### config.mk
export PLATFORM = ihp-sg13g2
export DESIGN_NAME = adder_share_sched
export DESIGN_NICKNAME = d
export VERILOG_FILES = /design/src/rtl/adder_sched_pkg.sv /design/src/rtl/rr_arbiter.sv /design/src/rtl/adder_share_sched.sv
export SDC_FILE = /design/constraint.sdc
export NUM_CORES = 1
export LEC_CHECK = 0
export BUFFER_PORTS_ARGS = -buffer_cell sg13g2_buf_4
export CAP_MARGIN = 30
export CORE_MARGIN = 24
export CORE_UTILIZATION = 43
export CTS_CLUSTER_SIZE = 6
export DETAILED_ROUTE_END_ITERATION = 8
export PLACE_DENSITY = 0.71
export RECOVER_POWER = 50
export SYNTH_ARGS = -nofsm -noshare
export SYNTH_HDL_FRONTEND = slang
export SYNTH_SLANG_ARGS = --single-unit
export TNS_END_PERCENT = 20
### constraint.sdc
create_clock -name clk -period 1.5 [get_ports clk]
set_clock_uncertainty 0.1 [all_clocks]
set_input_delay 0.3 -clock clk [delete_from_list [all_inputs] [get_ports clk]]
set_output_delay 0.3 -clock clk [all_outputs]
set_load 0.02 [all_outputs]
### src/rtl/adder_sched_pkg.sv
// rtl/adder_sched_pkg.sv - shared types and round-robin helper for adder_share_sched
//
// Purpose : FSM state type, requester-index width helper and the cyclic
//           first-set search shared by the scheduler and its arbiter.
// Contents: state_t, idw_of(), IDW, pick_t, rr_pick()
package adder_sched_pkg;

  typedef enum logic [1:0] {
    IDLE = 2'd0,
    CALC = 2'd1,
    HOLD = 2'd2
  } state_t;

  // rr_pick works on a fixed-width vector so one function serves every
  // NREQ up to MAX_NREQ; callers zero-extend their request vector.
  localparam int MAX_NREQ     = 16;
  localparam int MAX_IDW      = 4;
  localparam int NREQ_DEFAULT = 4;

  // Index width for n requesters, never below one bit.
  function automatic int idw_of(input int n);
    return (n > 1) ? $clog2(n) : 1;
  endfunction

  localparam int IDW = idw_of(NREQ_DEFAULT);

  typedef struct packed {
    logic               found;
    logic [MAX_IDW-1:0] idx;
  } pick_t;

  // First set bit of valid[0 +: n], searching ptr, ptr+1, ... modulo n.
  function automatic pick_t rr_pick(input logic [MAX_NREQ-1:0] valid,
                                    input int n, input int ptr);
    pick_t r;
    int    j;
    r = '0;
    for (int k = 0; k < MAX_NREQ; k++) begin
      if (k < n) begin
        j = ptr + k;
        if (j >= n) j = j - n;
        if (!r.found && valid[j[MAX_IDW-1:0]]) begin
          r.found = 1'b1;
          r.idx   = j[MAX_IDW-1:0];
        end
      end
    end
    return r;
  endfunction

endpackage

### src/rtl/rr_arbiter.sv
// rtl/rr_arbiter.sv - combinational round-robin arbiter
//
// Purpose : picks one requester starting from ptr; grants only when en=1.
// Ports   : valid   in  NREQ  request vector
//           ptr     in  IDW   highest-priority requester index
//           en      in  1     issue opportunity this cycle
//           gnt     out NREQ  one-hot grant (zero when en=0 or no valid)
//           gnt_idx out IDW   index of the selected requester
module rr_arbiter
  import adder_sched_pkg::*;
#(
  parameter int NREQ = 4,
  localparam int AIDW = idw_of(NREQ)
) (
  input  logic [NREQ-1:0] valid,
  input  logic [AIDW-1:0] ptr,
  input  logic            en,
  output logic [NREQ-1:0] gnt,
  output logic [AIDW-1:0] gnt_idx
);

  logic [MAX_NREQ-1:0] w_valid_ext;
  pick_t               w_pick;
  logic                w_unused;

  assign w_valid_ext = MAX_NREQ'(valid);
  assign w_pick      = rr_pick(w_valid_ext, NREQ, int'(ptr));
  // Upper index bits are always zero for NREQ below MAX_NREQ.
  assign w_unused    = ^w_pick.idx;

  always_comb begin
    gnt     = '0;
    gnt_idx = w_pick.idx[AIDW-1:0];
    if (en && w_pick.found) gnt[w_pick.idx[AIDW-1:0]] = 1'b1;
  end

endmodule

### src/rtl/adder_share_sched.sv
// rtl/adder_share_sched.sv - round-robin scheduler for one shared registered adder
//
// Purpose : grants one requester per DIV-cycle tick, adds its operands in
//           CALC and presents the tagged sum in HOLD until accepted.
// Ports   : clk, rst (async, active-high)
//           req_valid/req_a/req_b in, req_ready out   requester side
//           res_valid/res_sum/res_id out, res_ready in  result side
//           busy out   high whenever the FSM is not IDLE
module adder_share_sched
  import adder_sched_pkg::*;
#(
  parameter int NREQ = 4,
  parameter int OPW  = 6,
  parameter int DIV  = 2,
  localparam int SIDW = idw_of(NREQ)
) (
  input  logic              clk,
  input  logic              rst,
  input  logic [NREQ-1:0]     req_valid,
  input  logic [NREQ*OPW-1:0] req_a,
  input  logic [NREQ*OPW-1:0] req_b,
  output logic [NREQ-1:0]     req_ready,
  output logic                res_valid,
  input  logic                res_ready,
  output logic [OPW:0]        res_sum,
  output logic [SIDW-1:0]     res_id,
  output logic                busy
);

  localparam int CW = (DIV > 1) ? $clog2(DIV) : 1;

  state_t          r_state;
  logic [CW-1:0]   r_cnt;
  logic [SIDW-1:0] r_ptr;
  logic [OPW-1:0]  r_a;
  logic [OPW-1:0]  r_b;
  logic [SIDW-1:0] r_id;
  logic [OPW:0]    r_sum;
  logic [SIDW-1:0] r_res_id;

  logic            w_tick;
  logic            w_issue_en;
  logic [NREQ-1:0] w_gnt;
  logic [SIDW-1:0] w_gnt_idx;
  logic [OPW-1:0]  w_a;
  logic [OPW-1:0]  w_b;

  assign w_tick = (r_cnt == CW'(DIV - 1));
  // rst gating keeps req_ready low during reset even when DIV=1 makes the
  // held-at-zero counter look like a tick.
  assign w_issue_en = (r_state == IDLE) && w_tick && !rst;

  rr_arbiter #(.NREQ(NREQ)) u_arb (
    .valid   (req_valid),
    .ptr     (r_ptr),
    .en      (w_issue_en),
    .gnt     (w_gnt),
    .gnt_idx (w_gnt_idx)
  );

  assign w_a = req_a[w_gnt_idx*OPW +: OPW];
  assign w_b = req_b[w_gnt_idx*OPW +: OPW];

  assign req_ready = w_gnt;
  assign res_valid = (r_state == HOLD);
  assign busy      = (r_state != IDLE);
  assign res_sum   = r_sum;
  assign res_id    = r_res_id;

  // Free-running tick counter, independent of the FSM state.
  always_ff @(posedge clk or posedge rst) begin
    if (rst) begin
      r_cnt <= '0;
    end else if (r_cnt == CW'(DIV - 1)) begin
      r_cnt <= '0;
    end else begin
      r_cnt <= r_cnt + 1'b1;
    end
  end

  always_ff @(posedge clk or posedge rst) begin
    if (rst) begin
      r_state  <= IDLE;
      r_ptr    <= '0;
      r_a      <= '0;
      r_b      <= '0;
      r_id     <= '0;
      r_sum    <= '0;
      r_res_id <= '0;
    end else begin
      case (r_state)
        IDLE: begin
          if (|w_gnt) begin
            r_a     <= w_a;
            r_b     <= w_b;
            r_id    <= w_gnt_idx;
            r_ptr   <= (w_gnt_idx == SIDW'(NREQ - 1)) ? '0 : w_gnt_idx + 1'b1;
            r_state <= CALC;
          end
        end
        CALC: begin
          r_sum    <= {1'b0, r_a} + {1'b0, r_b};
          r_res_id <= r_id;
          r_state  <= HOLD;
        end
        HOLD: begin
          if (res_ready) r_state <= IDLE;
        end
        default: r_state <= IDLE;
      endcase
    end
  end

endmodule
==> impl_metrics.env, run 1 <==
export IMPL_avgSynthCellArea_sq_um=19.10
export IMPL_drive_gt1_frac=0.3608
export IMPL_final_hold_violation_count=0
export IMPL_violations="negative setup slack"
export IMPL_fin_cells=255
export IMPL_setup_viol=3
export IMPL_holdWs_ps=153.8
export IMPL_setup_slack_ps=-16.92
export IMPL_synthesis_area_sq_um=3228
export IMPL_worst_path_buf_inv=3
export IMPL_crit_type="input port to output port"
export IMPL_post_route_min_period_ps=1517
export IMPL_min_period_over_period=1.011
export IMPL_root_buffer="buf_4"
export IMPL_hold_buffers=0
export IMPL_tap_cell_count=0
export IMPL_synth_seq_cells=28
export IMPL_crit_slowest_cell="o21ai_1"
export IMPL_routed_wl_um=6647
export IMPL_crit_path_end_kind="output port"
export IMPL_cts_buffers=5
export IMPL_clockBufferDepth=2
export IMPL_syn_num_nets=224
export IMPL_rows=22
export IMPL_ys_seq_area_frac=0.4250
export IMPL_worst_pin_slew_ps=304.5
export IMPL_ys_types=30
export IMPL_cts_tree="done"
export IMPL_dieWidth_um=134.6
export IMPL_synth_largest_type_area_fraction=0.4250
export IMPL_via_count=1412
export IMPL_numClockSinks=28
export IMPL_power_density_nw_per_um2=769.3
export IMPL_overflow=0
export IMPL_areaGrowthSynthToFinish_pct=36.14
export IMPL_synth_area_top_cells="dfrbpq_1 (42%), mux4_1 (14%), mux2_1 (7.3%)"
export IMPL_drv_cap=0
export IMPL_slew_headroom=0.8785
export IMPL_initial_utilization=0.4492
export IMPL_ios=70
export IMPL_fin_area_sq_um=4394
export IMPL_synth_warnings=1
export IMPL_fmax_mhz=659.2
export IMPL_worstPathArrival_ps=1120
export IMPL_n_fill_cell=376
export IMPL_vdd_drop_max_v=0.006123
export IMPL_dp_cells=245
export IMPL_die_y_um=134.6
export IMPL_drv_fanout=0
export IMPL_worstPathCellList="buf_4 -> nor2b_1 -> nor3_1 -> o21ai_1 -> buf_8 -> nand2_1 -> nor2b_1 -> buf_4"
export IMPL_drv_slew=0
export IMPL_post_route_util=0.6116
export IMPL_worstSkewPairLatency_ps=190
export IMPL_dpl_cell_area_sq_um=4249
export IMPL_htreeDepth=2
export IMPL_clkTransAtPathRegs_ps=40
export IMPL_status="complete, but fails checks"
export IMPL_power_leakage_nw=208.9
export IMPL_synth_top_area_cell="dfrbpq_1"
export IMPL_crit_path_start_kind="input port"
export IMPL_grt_pass1_wl_um=10160
export IMPL_grt_max_degree=9
export IMPL_hp_class="register to register"
export IMPL_io_buffer_count=69
export IMPL_place_congestion=0.5774
export IMPL_cpLargestDelayFamily="simple AND/OR/NAND/NOR gates"
export IMPL_grt_pass1_vias=1551
export IMPL_diodes=0
export IMPL_pre_cts_ws_ps=-4.448
export IMPL_place_hpwl_um=5744
export IMPL_grt_setup_unrepaired="yes"
export IMPL_drt_initial_drc_count=42
export IMPL_postSynthCellCount=169
export IMPL_antenna_left=0
export IMPL_nets=312
export IMPL_crit_fanout=8
export IMPL_gr_usage_all_layers=0.05142
export IMPL_firstDrtPassIters=4
export IMPL_core_area_sq_um=7185
export IMPL_cp_slowest_stage_delay_ps=140
export IMPL_drcViolationCount=0
export IMPL_cp_required_ps=1100
export IMPL_avgViaCountPerCell=5.537
export IMPL_antenna_found_initial=0
export IMPL_die_area_sq_um=18130
export IMPL_avgRoutedWirePerCell_um=26.07
-- per-layer routing --
metal,GRT usage,vias up,routed length (um)
Metal5,0,-,0
Metal4,0,0,43
Metal3,0.08538,12,3110
Metal2,0.1245,587,3492
Metal1,-,813,-
-- final timing paths --
check | slack [ps] | depth (start not counted) | from | to
hold / removal | 150 | 1 | r_cnt | r_cnt
hold reg to reg | 150 | 1 | r_cnt | r_cnt
min in group asynchronous | 500 | 2 | rst | res_id[1]
setup reg to reg | 80 | 7 | r_ptr[1] | r_a[1]
setup / recovery | -20 | 8 | req_valid[0] | req_ready[0]
max in group asynchronous | 510 | 3 | rst | res_sum[6]
-- worst register-to-register path: stages, from the launching register on --
cell      delay [ps]
dfrbpq_2         210
a21o_1           110
a21oi_1           60
o21ai_1          160
buf_8            120
buf_2            150
mux4_1           270
mux2_2           130
-- layout make-up --
class	instances	area (sq um)	share of cell area
Sequential cell	28	1379	0.3138
Inverter	10	59.88	0.01363
Timing Repair Buffer	90	1214	0.2762
Clock buffer	5	72.58	0.01652
Multi-Input combinational cell	122	1669	0.3799
-- cells by family (layout without fill, tap and decap cells) --
group / count (synthesis) / count (layout) / synth area share
simple gates: 55 / 55 / 0.1484
compound gates: 30 / 30 / 0.09273
flops: 28 / 28 / 0.4250
mux: 26 / 26 / 0.2209
buf+inv: 19 / 105 / 0.06352
xor+xnor: 11 / 11 / 0.04947
-- sequential cells by signal, indices dropped and copies added (netlist names) --
signal and cells:
r_ptr 2, r_cnt 1, r_b 6, res_id 2, res_sum 7, r_a 6
r_state 2, r_id 2
-- layout by cell type, fill, tap and decap left out, types with 2 or more instances in the layout --
master and n:
nand2_1 11, a221oi_1 3, and2_1 4, buf_2 5, a22oi_1 2, dfrbpq_2 4, buf_8 4, nand2b_1 2
o21ai_1 17, xnor2_1 10, buf_1 14, dfrbpq_1 24, nor3_1 7, nand4_1 2, nor2b_1 6, or2_1 4
inv_1 9, mux4_1 12, nor2_2 3, a21oi_1 6, nor2_1 10, mux2_1 13, buf_4 71, a21o_1 2
-- per-stage QoR --
step                      setup TNS [ps]  power, mW
after floorplan                        0      2.712
after global placement                 0      3.106
after detailed placement          -4.448      3.129
after CTS                         -52.86      3.408
after global routing              -383.7      3.583
final                             -36.93      3.380
-- synthesized netlist by cell type (all sizes together) --
| cell type | number |
|---|---|
| dfrbpq | 28 |
| o21ai | 17 |
| mux2 | 14 |
| nor2 | 13 |
| mux4 | 12 |
| nand2 | 11 |
| inv | 10 |
| xnor2 | 10 |
| buf | 9 |
| nor3 | 7 |
| a21oi | 6 |
| nor2b | 6 |
| or2 | 5 |
| and2 | 4 |
| a221oi | 3 |
| a21o | 2 |
| a22oi | 2 |
| nand2b | 2 |
| nand4 | 2 |
| nor4 | 2 |
| nand3 | 1 |
| or3 | 1 |
| or4 | 1 |
| xor2 | 1 |
-- report_power, final --
part           internal [mW]  switching [mW]  total [mW]
sequential              1.45           0.192        1.64
clock                  0.123           0.138       0.261
combinational          0.870           0.608        1.48
total                   2.44           0.938        3.38
-- what timing repair did --
item / CTS / global route
pin swaps: 3 / 6
setup buffers: 3 / 2
resized for setup: 7 / 6
endpoints found under the setup margin: 4 / 13
Power figures use the tool's default switching activity.
==> run 2, diff against run 1 <==
==> constraint.sdc (replaced) <==
create_clock -name clk -period 1.5 [get_ports clk]
set_clock_uncertainty 0.1 [all_clocks]
set_input_delay 0.075 -clock clk [delete_from_list [all_inputs] [get_ports clk]]
set_output_delay 0.075 -clock clk [all_outputs]
set_load 0.02 [all_outputs]
==> run 2 against run 1 <==
The run now ends clean. Critical endpoint is now r_a[3]. Global-route usage about the same. Cell count down 0.78%. Hold slack worse by 21 ps. Critical path depth down 2. Clock-buffer cell count unchanged. Sequential power about the same. Sequential share of layout area up 0.75 points. Non-clock buffer count down 2. Maximum frequency up 11%. Clock power up 3%.
==> impl_metrics.env, run 2 (synthesis results as in run 1) <==
export IMPL_worstPathArrival_ps=1350
export IMPL_drv_slew=0
export IMPL_initial_utilization=0.4492
export IMPL_power_density_nw_per_um2=765.8
export IMPL_firstDrtPassIters=4
export IMPL_gr_usage_all_layers=0.05148
export IMPL_whs_endpoint="r_a[2]"
export IMPL_finalPower_mw=3.270
export IMPL_via_count=1450
export IMPL_r2r_cells=6
export IMPL_largest_register_ff_count=7
export IMPL_cp_slowest_stage_delay_ps=270
export IMPL_r2r_start="r_ptr[1]"
export IMPL_overflow=0
export IMPL_min_delay_path_depth=3
export IMPL_avgViaCountPerCell=5.731
export IMPL_grt_pass1_wl_um=10060
export IMPL_die_area_sq_um=18130
export IMPL_worstPathCellList="a21o_1 -> a21oi_1 -> o21ai_1 -> buf_2 -> mux4_1 -> mux2_1"
export IMPL_drv_cap=0
export IMPL_root_buffer="buf_4"
export IMPL_fin_cells=253
export IMPL_hp_class="input port to register"
export IMPL_r2r_setup_slack_ps=130
export IMPL_grt_max_degree=9
export IMPL_clkTransAtPathRegs_ps=50
export IMPL_fin_area_sq_um=4269
export IMPL_cp_required_ps=1480
export IMPL_nets=310
export IMPL_grt_setup_unrepaired="no"
export IMPL_io_buffer_count=69
export IMPL_dpl_cell_area_sq_um=4197
export IMPL_crit_path_start_kind="register"
export IMPL_status="completed"
export IMPL_vdd_drop_max_v=0.006188
export IMPL_tap_cell_count=0
export IMPL_drcViolationCount=0
export IMPL_cts_tree="done"
export IMPL_cpLargestDelayFamily="multiplexers"
export IMPL_areaGrowthSynthToFinish_pct=32.27
export IMPL_cts_buffers=5
export IMPL_setup_viol=0
export IMPL_worst_path_buf_inv=1
export IMPL_power_leakage_nw=212.2
export IMPL_crit_type="register to register"
export IMPL_drive_gt1_frac=0.3004
export IMPL_finalSetupTns_ps=0
export IMPL_holdWs_ps=132.6
export IMPL_reg2reg_to="r_a[3]"
export IMPL_routed_wl_um=6693
export IMPL_dp_cells=244
export IMPL_crit_slowest_cell="mux4_1"
export IMPL_worst_pin_slew_ps=288.6
export IMPL_min_from="req_a[14]"
export IMPL_rows=22
export IMPL_die_y_um=134.6
export IMPL_crit_fanout=8
export IMPL_diodes=0
export IMPL_numClockSinks=28
export IMPL_min_period_over_period=0.9149
export IMPL_final_hold_violation_count=0
export IMPL_clockBufferDepth=2
export IMPL_fmax_mhz=728.7
export IMPL_mostFrequentLayoutCells="buf_4 (68), dfrbpq_1 (28), buf_1 (20)"
export IMPL_slew_headroom=0.8849
export IMPL_drv_fanout=0
export IMPL_avgRoutedWirePerCell_um=26.45
export IMPL_place_congestion=0.5881
export IMPL_crit_path_end_kind="register"
export IMPL_drt_initial_drc_count=66
export IMPL_core_area_sq_um=7185
export IMPL_antenna_left=0
export IMPL_antenna_found_initial=0
export IMPL_worstSkewPairLatency_ps=200
export IMPL_post_route_min_period_ps=1372
export IMPL_place_hpwl_um=5810
export IMPL_ios=70
export IMPL_dieWidth_um=134.6
export IMPL_n_fill_cell=395
export IMPL_final_common_cell="buf_4"
export IMPL_htreeDepth=2
export IMPL_grt_pass1_vias=1569
[run 2: cell types whose count changed in the layout (fill, tap and decap cells not counted), moves of 3 or more]
cell,previous run,this run
dfrbpq_2,4,0
buf_8,4,0
buf_4,71,68
buf_1,14,20
dfrbpq_1,24,28
[run 2: report_power, final]
group / switching, mW / internal (mW)
Clock: 0.145 / 0.123
Sequential: 0.191 / 1.44
Combinational: 0.585 / 0.782
Total: 0.921 / 2.35
[run 2: how the worst max path moves through the flow]
stage	startpoint	end	slack (ps)	depth (start not counted)
after global placement	r_ptr[1]	r_a[4]	190	6
after CTS	r_state[1]	req_ready[0]	80	7
final	r_ptr[1]	r_a[3]	130	6
after global routing	r_state[1]	req_ready[2]	10	7
after detailed placement	r_ptr[1]	r_a[3]	130	6
after floorplan	r_ptr[1]	r_a[1]	330	6
[run 2: per-stage QoR]
step                worst slack [ps]    util
floorplan                      333.8       -
global placement               194.5  0.5841
detailed placement             126.8  0.5841
CTS                            76.57  0.5965
global route                   14.87  0.5942
finish                         127.7  0.5942
[run 2: repair_timing]
action / CTS / global route
hold endpoints to repair: 1 / 0
endpoints found under the setup margin: 0 / 2
hold buffers: 1 / 0
resized for setup: 0 / 1
setup buffers: 0 / 3
[run 2: cell type report]
type	instances	area [sq um]	share of cell area
flip-flops and latches	28	1372	0.3213
inverters	10	56.25	0.01317
multi-input cells	122	1651	0.3867
clock buffers	5	72.58	0.01700
repair buffers	88	1118	0.2618
[run 2: routing by layer]
metal / global-route usage / share of wire / routed length, um / vias up
Metal3: 0.09093 / 0.50 / 3350 / 17
Metal5: 0 / 0 / 0 / -
Metal4: 0.0007746 / 0.0090 / 60 / 0
Metal1: - / - / - / 807
Metal2: 0.1167 / 0.49 / 3281 / 626
[run 2: worst register-to-register path, delay by kind of cell (launching register included)]
family / cells / stage delay [ps]
flip-flops: 1 / 210
multiplexers: 2 / 390
AO/OA/AOI/OAI: 3 / 330
buffers and inverters: 1 / 220
==> run 3, diff against run 2 <==
clock period = 1.4 ns   (was 1.5 ns; I/O delays follow)
==> run 3 against run 2 <==
Final area is 2.5% higher. Hold slack got worse by 6.1 ps. Non-clock buffer count grew 5. Setup slack worse by 130 ps. Utilization increased by 1.5 points. Clock power grew 7%. Critical endpoint is now req_ready[0]. First-iteration DRC count is 11% higher. Critical path depth increased by 1. Power up 10%. Sequential power is 8% higher.
==> impl_metrics.env, run 3 (synthesis results as in run 1) <==
export IMPL_via_count=1445
export IMPL_drive_gt1_frac=0.3333
export IMPL_io_buffer_count=69
export IMPL_routed_wl_um=6686
export IMPL_route_metal4_wl_um=52
export IMPL_status="completed"
export IMPL_antenna_found_initial=0
export IMPL_core_area_sq_um=7185
export IMPL_worst_pin_slew_ps=274.5
export IMPL_areaGrowthSynthToFinish_pct=35.58
export IMPL_drv_slew=0
export IMPL_clkTransAtPathRegs_ps=50
export IMPL_drcViolationCount=0
export IMPL_overflow=0
export IMPL_worstPathArrival_ps=1230
export IMPL_root_buffer="buf_4"
export IMPL_place_congestion=0.5713
export IMPL_vdd_drop_max_v=0.009739
export IMPL_cts_buffers=5
export IMPL_antenna_left=0
export IMPL_dpl_cell_area_sq_um=4229
export IMPL_cts_tree="done"
export IMPL_crit_fanout=8
export IMPL_crit_path_end_kind="output port"
export IMPL_drv_cap=0
export IMPL_fmax_mhz=715.7
export IMPL_grt_setup_unrepaired="yes"
export IMPL_worstSkewPairLatency_ps=190
export IMPL_fin_area_sq_um=4376
export IMPL_dieWidth_um=134.6
export IMPL_holdWs_ps=126.5
export IMPL_seq_area_sq_um=1377
export IMPL_ios=70
export IMPL_n_fill_cell=376
export IMPL_grt_pass1_vias=1567
export IMPL_numClockSinks=28
export IMPL_multi_input_area_sq_um=1655
export IMPL_initial_utilization=0.4492
export IMPL_post_route_min_period_ps=1397
export IMPL_rows=22
export IMPL_htreeDepth=2
export IMPL_drt_metal2_wl_um=3423
export IMPL_clockBufferDepth=2
export IMPL_cp_required_ps=1230
export IMPL_drt_initial_drc_count=73
export IMPL_diodes=0
export IMPL_power_leakage_nw=208.8
export IMPL_r2r_cells=7
export IMPL_grt_pass1_wl_um=10190
export IMPL_firstDrtPassIters=4
export IMPL_metal3_length_um=3209
export IMPL_place_hpwl_um=5669
export IMPL_gr_usage_all_layers=0.05182
export IMPL_mostFrequentLayoutCells="buf_4 (72), dfrbpq_1 (25), buf_1 (19)"
export IMPL_drv_fanout=0
export IMPL_final_hold_violation_count=0
export IMPL_setup_viol=0
export IMPL_largest_register_ff_count=7
export IMPL_power_density_nw_per_um2=821.8
export IMPL_die_area_sq_um=18130
export IMPL_min_period_over_period=0.9981
export IMPL_avgViaCountPerCell=5.601
export IMPL_crit_type="register to output port"
export IMPL_tap_cell_count=0
export IMPL_setup_slack_ps=2.690
export IMPL_avgRoutedWirePerCell_um=25.91
export IMPL_slew_headroom=0.8905
export IMPL_min_delay_path_depth=3
export IMPL_hp_class="input port to register"
export IMPL_grt_max_degree=9
export IMPL_die_y_um=134.6
export IMPL_crit_path_start_kind="register"
export IMPL_nets=315
export IMPL_final_common_cell="buf_4"
export IMPL_pre_cts_ws_ps=72.94
run 3: report_power, final:
group / switching (mW) / internal [mW] / total, mW
Sequential: 0.206 / 1.55 / 1.76
Combinational: 0.639 / 0.912 / 1.55
Clock: 0.155 / 0.132 / 0.287
Total: 1.00 / 2.60 / 3.60
run 3: path summary, 6_finish.rpt:
check	slack, ps	from	to
hold reg to reg	140	r_cnt	r_cnt
hold / removal	130	req_b[15]	r_b[3]
max in group asynchronous	660	rst	r_b[4]
setup / recovery	3	r_ptr[0]	req_ready[0]
min in group asynchronous	260	rst	res_id[1]
setup reg to reg	30	r_ptr[0]	r_b[0]
run 3: cell type report:
class,instances,share of cell area
Multi-Input combinational cell,122,0.3781
Sequential cell,28,0.3147
Timing Repair Buffer,93,0.2778
Clock buffer,5,0.01658
Inverter,10,0.01285
run 3: timing repair:
action | 4_1_cts | 5_1_grt
hold buffers | 1 | 0
endpoints found under the hold margin | 1 | 0
setup buffers | 2 | 4
gates cloned | 0 | 0
pin swaps | 0 | 3
gates resized for setup | 1 | 8
setup endpoints to repair | 2 | 4
run 3: metrics by stage:
| step | TNS (ps) | util | power [mW] | cells |
|---|---|---|---|---|
| 2_1_floorplan | 0 | - | 2.905 | 169 |
| 3_3_place_gp | 0 | 0.5886 | 3.292 | 246 |
| 3_5_place_dp | 0 | 0.5886 | 3.312 | 246 |
| 4_1_cts | 0 | 0.6038 | 3.613 | 254 |
| 5_1_grt | -134.8 | 0.6091 | 3.823 | 258 |
| 6_report | 0 | 0.6091 | 3.596 | 258 |
run 3: layer usage:
| metal | vias up | share of wire | track usage |
|---|---|---|---|
| Metal1 | 821 | - | - |
| Metal2 | 609 | 0.51 | 0.1195 |
| Metal3 | 15 | 0.48 | 0.09053 |
| Metal4 | 0 | 0.0078 | 0 |
| Metal5 | - | 0 | 0 |
run 3: critical path: stages, from the launching register on:
cell and delay [ps]:
dfrbpq_2 200, nor2b_1 90, nor3_1 60, o21ai_1 220, buf_8 160, nand2_1 90
nor2b_1 90, buf_4 130
